## config.mk

```make
export PLATFORM = asap7
export DESIGN_NAME = pmf_issue_sched
export DESIGN_NICKNAME = d
export VERILOG_FILES = /design/src/rtl/pmf_issue_sched_pkg.sv /design/src/rtl/pmf_issue_sched_rr_arbiter.sv /design/src/rtl/pmf_issue_sched.sv
export SDC_FILE = /design/constraint.sdc
export NUM_CORES = 1
export LEC_CHECK = 0
export BUFFER_PORTS_ARGS = -buffer_cell BUFx2_ASAP7_75t_R
export CAP_MARGIN = 20
export CORE_MARGIN = 1.2
export CORE_UTILIZATION = 42
export CORNER = TC
export CTS_BUF_LIST = BUFx4_ASAP7_75t_R BUFx8_ASAP7_75t_R
export DETAILED_ROUTE_END_ITERATION = 8
export PLACE_DENSITY = 0.85
export SYNTH_ARGS = -nofsm -noshare
export SYNTH_HDL_FRONTEND = slang
export SYNTH_SLANG_ARGS = --single-unit
```

## constraint.sdc

```tcl
# times in ps, capacitances in fF
create_clock -name clk -period 430 [get_ports clk]
set_input_delay 43 -clock clk [delete_from_list [all_inputs] [get_ports clk]]
set_output_delay 43 -clock clk [all_outputs]
set_load 0.5 [all_outputs]
```

## src/rtl/pmf_issue_sched_pkg.sv

```systemverilog
// Shared encodings for the pmfALU issue scheduler: sequencer states, ALU op
// codes, and the state entered when an instruction issues.
package pmf_issue_sched_pkg;

  typedef enum logic [1:0] {
    S_IDLE = 2'd0,
    S_PRIM = 2'd1,
    S_INV  = 2'd2,
    S_MADD = 2'd3
  } sched_state_e;

  localparam logic [1:0] ALU_ADD = 2'd0;
  localparam logic [1:0] ALU_SUB = 2'd1;
  localparam logic [1:0] ALU_AND = 2'd2;
  localparam logic [1:0] ALU_OR  = 2'd3;

  // Subtract takes the two-pass path through INV; everything else is single-pass.
  function automatic sched_state_e issue_state(input logic [1:0] op);
    if (op == ALU_SUB) begin
      return S_INV;
    end else begin
      return S_PRIM;
    end
  endfunction

endpackage

```

## src/rtl/pmf_issue_sched_rr_arbiter.sv

```systemverilog
// Combinational round-robin arbiter: first requester strictly after ptr wins,
// wrapping modulo N. The pointer itself is held by the caller.
module rr_arbiter #(
  parameter  int N  = 3,
  localparam int IW = (N > 1) ? $clog2(N) : 1
) (
  input  logic [N-1:0]  req,
  input  logic [IW-1:0] ptr,
  input  logic          en,
  output logic [N-1:0]  grant,
  output logic [IW-1:0] winner
);

  logic found;
  int   idx;

  // Scan N positions starting at ptr+1 and keep the first ready one.
  always_comb begin
    grant  = '0;
    winner = '0;
    found  = 1'b0;
    idx    = 0;
    for (int k = 1; k <= N; k++) begin
      idx = (int'(ptr) + k) % N;
      if (en && !found && req[idx]) begin
        grant[idx] = 1'b1;
        winner     = IW'(idx);
        found      = 1'b1;
      end else begin
        found = found;
      end
    end
  end

endmodule

```

## src/rtl/pmf_issue_sched.sv

```systemverilog
// Issue scheduler and sequencer for the shared pmfALU: round-robin issue from
// the reservation stations, ALU state sequencing and CDB request handshake.
module pmf_issue_sched
  import pmf_issue_sched_pkg::*;
#(
  parameter int NUM_RS  = 3,
  parameter int DATA_W  = 32,
  parameter int LABEL_W = 4
) (
  input  logic                      clk,
  input  logic                      RST,
  input  logic [NUM_RS-1:0]         rsReady,
  input  logic [2*NUM_RS-1:0]       rsOp,
  input  logic [DATA_W*NUM_RS-1:0]  rsData1,
  input  logic [DATA_W*NUM_RS-1:0]  rsData2,
  input  logic [LABEL_W*NUM_RS-1:0] rsLabel,
  output logic [NUM_RS-1:0]         rsGrant,
  output logic                      aluEN,
  output logic [1:0]                aluOp,
  output logic [DATA_W-1:0]         aluData1,
  output logic [DATA_W-1:0]         aluData2,
  output logic [LABEL_W-1:0]        aluLabel,
  output logic [1:0]                aluState,
  output logic                      cdbReq,
  output logic [LABEL_W-1:0]        cdbLabel,
  input  logic                      cdbAck,
  output logic                      busy,
  output logic [15:0]               issueCount
);

  localparam int PTR_W = (NUM_RS > 1) ? $clog2(NUM_RS) : 1;

  sched_state_e       state_q, state_d;
  logic [PTR_W-1:0]   ptr_q, ptr_d;
  logic [LABEL_W-1:0] cdb_label_q, cdb_label_d;
  logic [15:0]        issue_count_q, issue_count_d;

  logic               cdb_req;
  logic               can_issue;
  logic               arb_en;
  logic               grant_any;
  logic [NUM_RS-1:0]  grant;
  logic [PTR_W-1:0]   winner;
  logic [1:0]         win_op;
  logic [DATA_W-1:0]  win_data1;
  logic [DATA_W-1:0]  win_data2;
  logic [LABEL_W-1:0] win_label;

  assign cdb_req   = (state_q == S_PRIM) || (state_q == S_MADD);
  assign can_issue = (state_q == S_IDLE) || (cdb_req && cdbAck);
  // No issue while in reset: the entry would be freed but its result discarded.
  assign arb_en    = can_issue && !RST;
  assign grant_any = |grant;

  rr_arbiter #(
    .N (NUM_RS)
  ) u_arb (
    .req    (rsReady),
    .ptr    (ptr_q),
    .en     (arb_en),
    .grant  (grant),
    .winner (winner)
  );

  // Select the winning entry's fields; zero them when nothing issues.
  always_comb begin
    win_op    = rsOp[int'(winner)*2 +: 2];
    win_data1 = rsData1[int'(winner)*DATA_W +: DATA_W];
    win_data2 = rsData2[int'(winner)*DATA_W +: DATA_W];
    win_label = rsLabel[int'(winner)*LABEL_W +: LABEL_W];
    if (grant_any) begin
      aluOp    = win_op;
      aluData1 = win_data1;
      aluData2 = win_data2;
      aluLabel = win_label;
    end else begin
      aluOp    = 2'b00;
      aluData1 = '0;
      aluData2 = '0;
      aluLabel = '0;
    end
  end

  // Sequencer next state plus pointer, tag and counter updates on issue.
  always_comb begin
    state_d       = state_q;
    ptr_d         = ptr_q;
    cdb_label_d   = cdb_label_q;
    issue_count_d = issue_count_q;
    case (state_q)
      S_IDLE: begin
        if (grant_any) begin
          state_d = issue_state(win_op);
        end else begin
          state_d = S_IDLE;
        end
      end
      S_PRIM, S_MADD: begin
        if (!cdbAck) begin
          state_d = state_q;
        end else if (grant_any) begin
          state_d = issue_state(win_op);
        end else begin
          state_d = S_IDLE;
        end
      end
      S_INV:   state_d = S_MADD;
      default: state_d = S_IDLE;
    endcase
    if (grant_any) begin
      ptr_d         = winner;
      cdb_label_d   = win_label;
      issue_count_d = issue_count_q + 16'd1;
    end else begin
      ptr_d         = ptr_q;
      cdb_label_d   = cdb_label_q;
      issue_count_d = issue_count_q;
    end
  end

  // State registers; reset overrides any grant or acknowledge.
  always_ff @(posedge clk) begin
    if (RST) begin
      state_q       <= S_IDLE;
      ptr_q         <= PTR_W'(NUM_RS - 1);
      cdb_label_q   <= '0;
      issue_count_q <= 16'd0;
    end else begin
      state_q       <= state_d;
      ptr_q         <= ptr_d;
      cdb_label_q   <= cdb_label_d;
      issue_count_q <= issue_count_d;
    end
  end

  assign rsGrant    = grant;
  assign aluEN      = grant_any;
  assign aluState   = state_q;
  assign cdbReq     = cdb_req;
  assign cdbLabel   = cdb_label_q;
  assign busy       = (state_q != S_IDLE);
  assign issueCount = issue_count_q;

endmodule

```

Word level (Yosys, flattened, before mapping)
Cells that the tools add are included.
W data, S select, Z words.
{"block": "classes", "add_sub_neg": 4, "mul": 0, "div_mod_pow": 3, "order_cmp": 6, "n_eq_ne": 5, "shift": 4, "mux": 31, "bitwise_logic": 2, "n_reduce_logical": 19}
{"operator": "$shiftx A96 B8 Y32", "count": 2}
{"operator": "$ge A32 B1 Y1 const B", "count": 3}
{"operator": "$lt A32 B4 Y1 const B", "count": 3}
{"operator": "$mod A32 B3 Y32 const B", "count": 3}
{"operator": "$mux W32", "count": 2}
{"operator": "$add A16 B1 Y16 const B", "count": 1}
{"operator": "$mux W2", "count": 7}
{"operator": "$shiftx A12 B5 Y4", "count": 1}
{"operator": "$mux W1", "count": 11}
{"operator": "$logic_and A1 B1 Y1", "count": 10}
{"operator": "$mux W3", "count": 3}
{"operator": "$add A2 B2 Y3 const B", "count": 2}
{"operator": "$bmux W1 S2", "count": 3}
{"operator": "$demux W1 S2", "count": 3}
{"operator": "$or A3 B3 Y3", "count": 2}
{"operator": "$pmux W2 S3", "count": 1}
{"operator": "$shiftx A6 B4 Y2", "count": 1}
{"operator": "$eq A2 B1 Y1 const B", "count": 2}
{"operator": "$eq A2 B2 Y1 const B", "count": 2}
{"operator": "$mux W4", "count": 1}
{"operator": "$add A2 B1 Y3 const B", "count": 1}
{"operator": "$logic_not A1 Y1", "count": 3}
{"operator": "$reduce_or A3 Y1", "count": 1}
{"operator": "$logic_not A2 Y1", "count": 1}
{"operator": "4 further kinds", "count": 5}
{"block": "totals", "reg_bits": 24, "latchBits": 0, "ramBits": 0, "romBits": 0, "input_bits": 216, "elab_cells": 78, "memories": 0}

Depth between registers and ports, before layout
Gate-level depths: netlist (run 1).
{"block": "logic_depth", "ltp_word": 21, "mapped_depth": 10}

Cells and area by module
From an unflattened synthesis (run 1), not the netlist that was laid out.
{"block": "hier_totals", "hier_cells": 467, "area_unflattened_um2": 48.129}
{"mod": "pmf_issue_sched", "n_inst": 1, "cells_each": 451, "area_per_inst_um2": 46.700, "seq_area_each_um2": 6.998}
{"mod": "rr_arbiter", "n_inst": 1, "cells_each": 16, "area_per_inst_um2": 1.429, "seq_area_each_um2": 0.000}

Least setup slack after synthesis (run 1)
No wires, ideal clock.
{"block": "synth_path", "kind": "reg-to-output", "startpoint": "reg state_q[0], in the netlist aluState[0]", "endpoint": "out aluData1[14]", "t_arrival_ps": 316.7, "path_slack_ps": 70.3, "stages_incl_launch_ff": 11, "n_path_buf": 3, "path_cell_list": "DFFHQNx1 -> NAND2x2 -> OA21x2 -> OR5x1 -> BUFx3 -> INVx2 -> BUFx3 -> BUFx2 -> AND2x2 -> OR3x1 -> OA211x2"}
{"block": "synth_between", "elab_chain_cells": 17}
{"element": "start, declared", "line": "pmf_issue_sched.sv:33", "text": "sched_state_e state_q, state_d;"}
{"element": "start signal, assigned", "line": "pmf_issue_sched.sv:129", "text": "state_q <= state_d;"}
{"element": "$eq A2 B1 Y1 / $eq A2 B2 Y1 (equally long branches)", "line": "pmf_issue_sched.sv:49", "text": "assign cdb_req = (state_q == S_PRIM) || (state_q == S_MADD);"}
{"element": "$logic_or A1 B1 Y1", "line": "pmf_issue_sched.sv:49"}
{"element": "$logic_and A1 B1 Y1", "line": "pmf_issue_sched.sv:50", "text": "assign can_issue = (state_q == S_IDLE) || (cdb_req && cdbAck);"}
{"element": "$logic_or A1 B1 Y1 *", "line": "pmf_issue_sched.sv:50"}
{"element": "$logic_and A1 B1 Y1 *", "line": "pmf_issue_sched.sv:52", "text": "assign arb_en = can_issue && !RST;"}
{"element": "$logic_and A1 B1 Y1", "line": "pmf_issue_sched_rr_arbiter.sv:25", "text": "if (en && !found && req[idx]) begin"}
{"element": "$mux W1", "line": "pmf_issue_sched_rr_arbiter.sv:25"}
{"element": "$logic_not A1 Y1", "line": "pmf_issue_sched_rr_arbiter.sv:25"}
{"element": "$logic_and A1 B1 Y1 (2 in series)", "line": "pmf_issue_sched_rr_arbiter.sv:25"}
{"element": "$mux W1", "line": "pmf_issue_sched_rr_arbiter.sv:25"}
{"element": "$logic_not A1 Y1", "line": "pmf_issue_sched_rr_arbiter.sv:25"}
{"element": "$logic_and A1 B1 Y1 (2 in series)", "line": "pmf_issue_sched_rr_arbiter.sv:25"}
{"element": "$mux W2 / $mux W3 (equally long branches)", "line": "pmf_issue_sched_rr_arbiter.sv:25"}
{"element": "$shiftx A96 B8 Y32 / $reduce_or A3 Y1 (equally long branches)", "line": "pmf_issue_sched.sv:68, pmf_issue_sched.sv:53"}
{"element": "$mux W32 *", "line": "pmf_issue_sched.sv:71", "text": "if (grant_any) begin"}
{"element": "end, declared", "line": "pmf_issue_sched.sv:20", "text": "output logic [DATA_W-1:0] aluData1,"}
Mark *: on every way between the ends. The rest lies on a longest branch, timed or not.

Worst setup path after layout (run 1)
{"block": "layout_path", "startpoint": "reg state_q[0], in the netlist aluState[0]", "endpoint": "out aluData2[30]"}
{"block": "layout_between", "elab_chain_cells": 17}
{"element": "$eq A2 B1 Y1 / $eq A2 B2 Y1 (equally long branches)", "line": "pmf_issue_sched.sv:49"}
{"element": "$logic_or A1 B1 Y1", "line": "pmf_issue_sched.sv:49"}
{"element": "$logic_and A1 B1 Y1", "line": "pmf_issue_sched.sv:50"}
{"element": "$logic_or A1 B1 Y1 *", "line": "pmf_issue_sched.sv:50"}
{"element": "$logic_and A1 B1 Y1 *", "line": "pmf_issue_sched.sv:52"}
{"element": "$logic_and A1 B1 Y1", "line": "pmf_issue_sched_rr_arbiter.sv:25"}
{"element": "$mux W1", "line": "pmf_issue_sched_rr_arbiter.sv:25"}
{"element": "$logic_not A1 Y1", "line": "pmf_issue_sched_rr_arbiter.sv:25"}
{"element": "$logic_and A1 B1 Y1 (2 in series)", "line": "pmf_issue_sched_rr_arbiter.sv:25"}
{"element": "$mux W1", "line": "pmf_issue_sched_rr_arbiter.sv:25"}
{"element": "$logic_not A1 Y1", "line": "pmf_issue_sched_rr_arbiter.sv:25"}
{"element": "$logic_and A1 B1 Y1 (2 in series)", "line": "pmf_issue_sched_rr_arbiter.sv:25"}
{"element": "$mux W2 / $mux W3 (equally long branches)", "line": "pmf_issue_sched_rr_arbiter.sv:25"}
{"element": "$shiftx A96 B8 Y32 / $reduce_or A3 Y1 (equally long branches)", "line": "pmf_issue_sched.sv:69, pmf_issue_sched.sv:53"}
{"element": "$mux W32 *", "line": "pmf_issue_sched.sv:71"}
{"element": "end, declared", "line": "pmf_issue_sched.sv:21", "text": "output logic [DATA_W-1:0] aluData2,"}
Marks and branches as above.

==> results.ini, run 1 <==
[timing]
rsz0062_at_grt=true
finalMaxSlewViolations=0
min_period_over_period_pct=101
max_freq_ghz=2.30
final-setup-viol-count=33
tightest_slew_ps=154
finalClockSkew_ps=3.99
min_period_ps=435
slew_headroom_pct=51.9
hold_viol_final=0
whs_ps=2.95
fin_ws_ps=-5.05

[clock_network]
cts_made_buffers=3
clk_latency_ps=55
root_buffer=BUFx4
clock_sinks=24
cts_max_path_buffers=2
cts_tree=built
clkTransAtPathRegs_ps=27
htreeDepth=1

[cells_and_area]
stdcell_count=843
final_cell_mix=BUFx2 (286), AND2x2 (141), OR3x1 (76)
fillers=535
layout_commonest_cell=BUFx2
drive_above_1_share_pct=78.5
utilization_pct=70.0
antenna-diode-count=0
nNetsFinal=984
syn_to_final_growth_pct=60.5

[global_routing]
grt_pass1_vias=5699
grt_use_total_pct=12.7
grt_pass1_wl_mm=2.77
grt_overflow=0
grt_max_degree=71

[floorplanning]
pin_count=314
core_um2=107
initial_core_util_pct=43.6
die-area_um2=168
rows=38
die_w_um=13.0
die_h_um=13.0

[detailed_routing]
num_vias=5868
dr.pass1.iters=4
wl_m3_um=812
first_iter_violations=99
ant_nets=0
routed_via_density=6.96
m2Wirelength_um=517
drc=0
avgRoutedWirePerCell_um=2.31
wirelength_mm=1.95
m4_length_um=385

[synth]
synth_fp_nets=678
syn-instance-count=462
synth_cell_types=27
syn_avg_cell_area_um2=0.101
synth-seq-cells=24
syn_area_um2=46.9
seq_area_frac_synth_pct=14.9
ys.warnings.count=1

[power_and_ir_drop]
peakVddDrop_mv=3.12
power_density_nw_per_um2=4870
p_leak_nw=82.7

[worst_hold_path]
hold_class=primary input to flop

[setup_path]
r2r_setup_slack_ps=71
setup.worst_path.end_class=output pin
crit_path_start_kind=flop
arrival_ps=392
cp_max_fo=12
crit_type=flop to output pin
cp.required_ps=387

[outcome]
status=complete, but fails checks
violations=negative setup slack

[placement]
io_buffers=313
place_congestion=0.585
dp_hpwl_mm=1.53
placedCellCount=818

[job]
maxCapViolCount=0

## cell type report
class	count	area, µm²	share of cell area, %
Multi-Input combinational cell	362	36.0	47.8
Timing Repair Buffer	345	28.1	37.3
Sequential cell	24	7.01	9.32
Tap cell	76	2.22	2.95
Inverter	32	1.53	2.03
Clock buffer	4	0.481	0.639
## Yosys cell counts
cell type | number | area, µm²
OR3x1 | 76 | 6.65
OA211x2 | 70 | 8.16
OR4x1 | 3 | 0.306
OR5x1 | 4 | 0.467
AND2x2 | 154 | 13.5
BUFx2 | 39 | 2.84
OA22x2 | 1 | 0.146
OA21x2 | 9 | 0.919
XNOR2x2 | 8 | 1.28
AO32x1 | 1 | 0.117
BUFx3 | 5 | 0.437
OAI22x1 | 2 | 0.292
AND3x2 | 1 | 0.102
NOR2x1 | 4 | 0.350
INVx1 | 30 | 1.31
NAND2x1 | 3 | 0.262
INVx2 | 2 | 0.117
OR2x2 | 3 | 0.262
OAI21x1 | 6 | 0.700
XNOR2x1 | 1 | 0.175
NAND2x2 | 1 | 0.146
OR3x2 | 1 | 0.102
AND4x1 | 1 | 0.102
AOI21x1 | 1 | 0.117
DFFHQNx1 | 24 | 7.00
AO21x1 | 5 | 0.437
AND3x1 | 7 | 0.612
## cells by family after synthesis
family / count (synthesis) / synth area share (%)
flip-flops: 24 / 14.9
buffers and inverters: 76 / 10.0
AO/OA/AOI/OAI: 95 / 23.2
AND/OR/NAND/NOR: 258 / 48.7
XOR/XNOR: 9 / 3.11
## registers in the layout, indices dropped and copies added (netlist names)
name	count
issueCount	16
cdbLabel	4
aluState	2
ptr_q	2
## metrics by stage
| step | area, µm² | worst slack [ps] | power, mW | setup TNS, ps |
|---|---|---|---|---|
| 6_report | 75.2 | -5.05 | 0.366 | -91.0 |
| 5_1_grt | 75.2 | -11.6 | 0.379 | -460 |
| 4_1_cts | 70.7 | -5.58 | 0.338 | -144 |
| 3_5_place_dp | 69.8 | 33.1 | 0.297 | 0 |
| 3_3_place_gp | 69.8 | 36.6 | 0.295 | 0 |
| 2_1_floorplan | 46.9 | 70.3 | 0.220 | 0 |
## final timing paths
path | end | cells past startpoint | from
hold reg to reg | issueCount[3] | 2 | issueCount[3]
setup / recovery | aluData2[30] | 9 | aluState[0]
setup reg to reg | cdbLabel[1] | 10 | aluState[0]
hold / removal | aluState[0] | 2 | RST
## layer usage
metal | global-route usage, % | up-vias | share of wire, %
M1 | - | 2192 | -
M5 | 7.90 | 8 | 11
M3 | 22.9 | 612 | 42
M7 | 0 | - | 0
M4 | 10.3 | 211 | 20
M6 | 0.746 | 6 | 0.41
M2 | 21.7 | 2839 | 27
## where the power goes
part	total, mW	internal, mW	switching (mW)	leakage [nW]
logic	0.249	0.160	0.0889	76.7
registers	0.0763	0.0726	0.00364	5.35
clock network	0.0406	0.0205	0.0201	0.597
## critical path, stage by stage, from the launching register on
cell and delay (ps):
DFFHQNx2 73, NAND2x2 16, OA21x2 22, OR5x2 65, BUFx6f 28, BUFx12f 19, AND2x2 23, OR3x1 28
OA211x2 36, BUFx2 21
## timing repair
action | CTS | global route
hold buffers | 0 | 0
gates resized for setup | 10 | 77
endpoints found under the setup margin | 70 | 70
cloned | 0 | 8
pin swaps | 0 | 11
setup buffers | 3 | 10
Note: power is estimated with default switching activity, not from simulation.
==> run 2: changes to the inputs <==
Settings changed: HOLD_SLACK_MARGIN set to 5.0.
==> results.ini, run 2 (synthesis gave the netlist of run 1 again) <==
[power_and_ir_drop]
power_frac_clock_pct=11.1  ; about the same
power_density_nw_per_um2=4860  ; about the same
seq_power_share_pct=20.8  ; about the same
p_comb_share_pct=68.1  ; about the same
p_int_mw=0.253  ; about the same
total_power_mw=0.366  ; about the same
p_leak_nw=82.7  ; about the same
p_sw_share_pct=30.8  ; about the same
peakVddDrop_mv=3.12  ; about the same
p_switching_mw=0.113  ; about the same

[cells_and_area]
stdcell_count=844  ; +0.12%
regArea_um2=7.01  ; unchanged
drive_above_1_share_pct=78.5  ; about the same
syn_to_final_growth_pct=60.6  ; about the same
fillers=536  ; +0.19%
layout_commonest_cell=BUFx2
multi_input_area_um2=36.0  ; unchanged
antenna-diode-count=0  ; unchanged
nNetsFinal=985  ; +0.10%
largest_reg_flops=16  ; unchanged
final_cell_mix=BUFx2 (287), AND2x2 (141), OR3x1 (76)

[clock_network]
cts_tree=built
htreeDepth=1  ; unchanged
root_buffer=BUFx4
cts_made_buffers=3  ; unchanged
cts_max_path_buffers=2  ; unchanged
clkTransAtPathRegs_ps=27  ; about the same
clock_sinks=24  ; unchanged
clk_latency_ps=54  ; about the same

[timing]
tightest_slew_ps=172  ; +18.4 ps
finalClockSkew_ps=3.85  ; -0.141 ps
fin_ws_ps=-7.66  ; -2.62 ps
hold_viol_final=0  ; unchanged
min_period_ps=438  ; +2.62 ps
tns_ps=-150  ; -58.9 ps
min_period_over_period_pct=102  ; +0.61 points
rsz0062_at_grt=true
final-setup-viol-count=45  ; +36%
max_freq_ghz=2.28  ; -0.60%
slew_headroom_pct=46.2  ; -5.7 points
finalMaxSlewViolations=0  ; unchanged

[outcome]
status=complete, but fails checks
violations=negative setup slack

[detailed_routing]
wl_m3_um=812  ; unchanged
routed_via_density=6.94  ; -0.29%
avgRoutedWirePerCell_um=2.31  ; -0.12%
wirelength_mm=1.95  ; unchanged
num_vias=5858  ; -0.17%
dr.pass1.iters=3  ; -1
ant_nets=0  ; unchanged
m2Wirelength_um=517  ; unchanged
first_iter_violations=101  ; +2.0%
drc=0  ; unchanged
m4_length_um=384  ; -0.26%

[setup_path]
crit_type=flop to output pin
cp_num_buf_inv=3  ; unchanged
r2r-end=cdbLabel[2]
reg2reg_from=aluState[0]
slowest_stage=DFFHQNx2
cp.required_ps=387  ; about the same
crit_path_start_kind=flop
cp_max_fo=70  ; +58
crit_family=compound AO/OA/AOI/OAI gates
setup.worst_path.end_class=output pin
path_depth=7  ; -2
reg2reg_depth=8  ; -2
r2r_setup_slack_ps=65  ; -7 ps
critPathMaxStageDelay_ps=77  ; +4 ps
crit_start=aluState[0]
cp-endpoint=aluLabel[0]
arrival_ps=395  ; +3 ps
crit_chain=BUFx3, OAI21x1, AND2x2, OAI21x1, BUFx5, OA211x2, BUFx3

[floorplanning]
initial_core_util_pct=43.6  ; unchanged
pin_count=314  ; unchanged
die_h_um=13.0  ; unchanged
die_w_um=13.0  ; unchanged
die-area_um2=168  ; unchanged
core_um2=107  ; unchanged
rows=38  ; unchanged

[worst_hold_path]
hold_class=primary input to flop
holdPathStages=3  ; +1

[placement]
placedCellCount=818  ; unchanged
place_congestion=0.585  ; unchanged
pre_cts_slack_ps=33.1  ; unchanged
io_buffers=313  ; unchanged
dp_hpwl_mm=1.53  ; unchanged

[global_routing]
grt_overflow=0  ; unchanged
grt_use_m3_pct=23.0  ; +0.055 points
grt_use_m4_pct=10.3  ; +0.024 points
grt_use_m2_pct=21.6  ; -0.043 points
grt_use_total_pct=12.7  ; about the same
gr-max-usage-layer=M3
grt_pass1_vias=5709  ; +0.18%
grt_max_degree=71  ; unchanged
grt_pass1_wl_mm=2.78  ; about the same

[job]
maxCapViolCount=0  ; unchanged

[run 2: changes by cell type in the layout (fill, tap and decap cells not counted), sizes merged]
| cell | delta |
|---|---|
| BUF | +1 |
[run 2: layout make-up]
| cell class | count | area share, % |
|---|---|---|
| tap | 76 | 2.94 |
| clock buffer | 4 | 0.639 |
| timing repair buffer | 346 | 37.3 |
| multi-input combinational | 362 | 47.7 |
| inverter | 32 | 2.03 |
| sequential | 24 | 9.31 |
[run 2: tightest hold or removal path, delay by kind of cell]
family	cells	cell delay (ps)
buffers and inverters	2	37
AOI/OAI and AO/OA	1	11
[run 2: per-stage QoR]
step / instance area (µm²) / utilization (%) / hold slack, ps
finish: 75.3 / 70.1 / 19.1
global route: 75.3 / 70.1 / 20.0
CTS: 70.8 / 65.9 / 21.3
detailed placement: 69.8 / 64.9 / 65.7
global placement: 69.8 / 64.9 / 65.4
floorplan: 46.9 / - / 37.7
[run 2: how the worst min path moves through the flow]
stage / from / end / slack (ps)
6_report: RST / aluState[0] / 19
5_1_grt: RST / aluState[0] / 20
4_1_cts: RST / aluState[0] / 21
3_5_place_dp: RST / aluState[0] / 66
3_3_place_gp: RST / aluState[0] / 65
2_1_floorplan: RST / aluState[0] / 38
[run 2: what timing repair did]
item                                    in CTS  in global routing
pin swaps                                    0                 11
endpoints found under the hold margin        1                  0
hold buffers                                 1                  0
gates resized for setup                     10                 77
endpoints found under the setup margin      70                 70
setup buffers                                3                 10
gates cloned                                 0                  8
[run 2: power groups by stage]
| stage | clock network (mW) | registers (mW) | logic, mW |
|---|---|---|---|
| finish | 0.0405 | 0.0763 | 0.249 |
| floorplan | 0 | 0.0790 | 0.141 |
| CTS | 0.0404 | 0.0762 | 0.222 |
| global route | 0.0425 | 0.0766 | 0.260 |
| global placement | 0 | 0.0792 | 0.216 |
| detailed placement | 0 | 0.0794 | 0.218 |
[run 2: per-layer routing]
metal	vias up	part of all wire, %
M4	207	20
M1	2194	-
M2	2843	27
M5	6	12
M7	-	0
M6	6	0.36
M3	602	42
==> run 3: changes to the inputs <==
Settings changed: PLACE_DENSITY 0.85 to 0.84, SKIP_LAST_GASP set to 1, SYNTH_HIERARCHICAL set to 1, SYNTH_MINIMUM_KEEP_SIZE set to 0.
==> results.ini, run 3 <==
[global_routing]
grt_pass1_wl_mm=2.90  ; +4.5%
grt_pass1_vias=5872  ; +2.9%
grt_use_total_pct=13.4  ; +0.70 points
grt_max_degree=53  ; -25%
grt_overflow=0  ; unchanged

[floorplanning]
die_h_um=13.1  ; +1.1%
initial_core_util_pct=43.0  ; -0.66 points
core_um2=112  ; +4.2%
rows=39  ; +2.6%
die-area_um2=172  ; +2.1%
pin_count=314  ; unchanged
die_w_um=13.1  ; +1.1%

[synth]
synth_flop_cell=DFFHQNx1
synth_fp_nets=683  ; +0.74%
synth_cell_types=28  ; +3.7%
syn_avg_cell_area_um2=0.103  ; +1.5%
syn_area_um2=48.1  ; +2.6%
synthArstFlopShare_pct=0  ; unchanged
synth_top_area_share_pct=26.7  ; -2.0 points
synth.largest_area_cell=AND2x2
seq_area_frac_synth_pct=14.5  ; -0.38 points
syn-instance-count=467  ; +1.1%
ys.warnings.count=33  ; +32
yosysMostFrequentCell=AND2x2
synth_commonest_cells=AND2x2 (147), AO21x1 (74), AO22x1 (65)
synth_area_leaders=AND2x2 (27%), AO22x1 (18%), DFFHQNx1 (15%), AO21x1 (13%), BUFx2 (7.1%)
synth-seq-cells=24  ; unchanged

[detailed_routing]
ant_nets=0  ; unchanged
routed_via_density=6.93  ; -0.16%
first_iter_violations=159  ; +57%
num_vias=5925  ; +1.1%
avgRoutedWirePerCell_um=2.46  ; +6.4%
wirelength_mm=2.10  ; +7.8%
dr.pass1.iters=3  ; unchanged
drc=0  ; unchanged

[placement]
place_congestion=0.633  ; +8.3%
post_dp_cell_area_um2=71.1  ; +1.9%
io_buffers=313  ; unchanged
placedCellCount=822  ; +0.49%
dp_hpwl_mm=1.59  ; +4.1%

[cells_and_area]
stdcell_count=855  ; +1.3%
antenna-diode-count=0  ; unchanged
final_cell_mix=BUFx2 (279), AND2x2 (114), AO21x1 (74)
layout_commonest_cell=BUFx2
syn_to_final_growth_pct=65.3
nNetsFinal=994  ; +0.91%
drive_above_1_share_pct=69.4  ; -9.1 points
largest_reg_flops=16  ; unchanged
finalInstanceArea_um2=79.5  ; +5.6%

[clock_network]
cts_made_buffers=3  ; unchanged
root_buffer=BUFx4
clk_latency_ps=54  ; about the same
clock_sinks=24  ; unchanged
cts_max_path_buffers=2  ; unchanged
cts_tree=built
clkTransAtPathRegs_ps=26  ; about the same
htreeDepth=1  ; unchanged
cts_hold_buf=0  ; -1

[timing]
rsz0062_at_grt=true
finalClockSkew_ps=2.91  ; -0.945 ps
min_period_ps=453  ; +15.3 ps
fin_ws_ps=-23.0  ; -15.3 ps
tightest_slew_ps=149  ; -23.3 ps
hold_viol_final=0  ; unchanged
final-setup-viol-count=73  ; +62%
min_period_over_period_pct=105  ; +3.6 points
max_freq_ghz=2.21  ; -3.4%
finalMaxSlewViolations=0  ; unchanged
slew_headroom_pct=53.5  ; +7.3 points

[setup_path]
cp.required_ps=387  ; about the same
crit_family=compound AO/OA/AOI/OAI gates
cp_max_fo=24  ; -66%
critPathMaxStageDelay_ps=62  ; -15 ps
arrival_ps=410  ; +15 ps
cp_num_buf_inv=3  ; unchanged
crit_chain=NAND2x1, OA21x2, NOR2x1, OA211x2, OA21x2, BUFx6f, BUFx12f, AND2x2, AO21x1, AO22x1, AND2x2, BUFx2
setup.worst_path.end_class=output pin
crit_path_start_kind=flop
crit_type=flop to output pin
slowest_stage=DFFHQNx1

[worst_hold_path]
hold_class=primary input to flop

[outcome]
status=complete, but fails checks
violations=negative setup slack

[power_and_ir_drop]
power_density_nw_per_um2=5370  ; +10%
peakVddDrop_mv=4.38  ; +41%
p_leak_nw=89.4  ; +8.0%

[job]
maxCapViolCount=0  ; unchanged

==> run 3: worst reg2reg max path, stage by stage, from the launching register on <==
cell	delay (ps)
DFFHQNx1	62
BUFx3	26
OA21x2	26
NOR2x1	14
OA211x2	28
OA21x2	32
BUFx6f	25
BUFx6f	18
NOR3x2	20
BUFx6f	26
OR5x2	68
OR4x1	48
XNOR2x1	16
AND2x4	21
==> run 3: kinds of logic (layout without fill, tap and decap cells) <==
kind of cell | after synthesis | in the layout | synth area share (%)
buf+inv | 81 | 391 | 10.5
simple gates | 190 | 190 | 35.1
xor+xnor | 7 | 7 | 2.42
compound gates | 165 | 165 | 37.4
flops | 24 | 24 | 14.5
==> run 3: what timing repair did <==
action	in CTS	in global routing
pin swaps	7	54
endpoints found under the setup margin	71	78
gates resized for setup	49	78
hold endpoints to repair	0	0
setup buffers	9	7
cloned	7	6
==> run 3: path summary, 6_finish.rpt <==
check / start / end / slack [ps] / cells after the start
worst max-delay path: aluState[0] / aluData1[6] / -23 / 12
worst min-delay path: RST / issueCount[1] / 9 / 2
worst max register to register: aluState[0] / issueCount[13] / -11 / 13
worst min register to register: issueCount[9] / issueCount[9] / 57 / 1
==> run 3: through the flow <==
stage / power [mW] / setup slack, ps / utilization (%) / setup TNS (ps) / hold WS, ps
floorplan: 0.241 / 39.0 / - / 0 / 40.1
global placement: 0.330 / 35.2 / 63.5 / 0 / 57.0
detailed placement: 0.333 / 29.7 / 63.5 / 0 / 57.4
CTS: 0.395 / -9.41 / 67.2 / -465 / 8.38
global route: 0.442 / -33.3 / 71.0 / -2054 / 7.50
finish: 0.427 / -23.0 / 71.0 / -1211 / 8.58
==> run 3: report_power, final <==
part,leakage (nW),switching (mW),internal (mW)
Combinational,83.5,0.120,0.188
Sequential,5.30,0.00339,0.0750
Clock,0.597,0.0202,0.0205
==> run 3: area by class of cell <==
class / count / area, µm²
multi-input combinational: 362 / 38.2
fill: 543 / 32.5
timing repair buffer: 352 / 29.9
sequential: 24 / 7.00
tap: 78 / 2.27
inverter: 33 / 1.60
clock buffer: 4 / 0.481
timing repair inverter: 2 / 0.146
==> run 3: routing by layer <==
metal,up-vias,routed length [µm],global-route usage [%]
M3,628,904,25.1
M5,2,254,8.12
M4,220,402,11.2
M7,-,0,0
M6,0,0,0
M1,2212,-,-
M2,2863,537,22.1
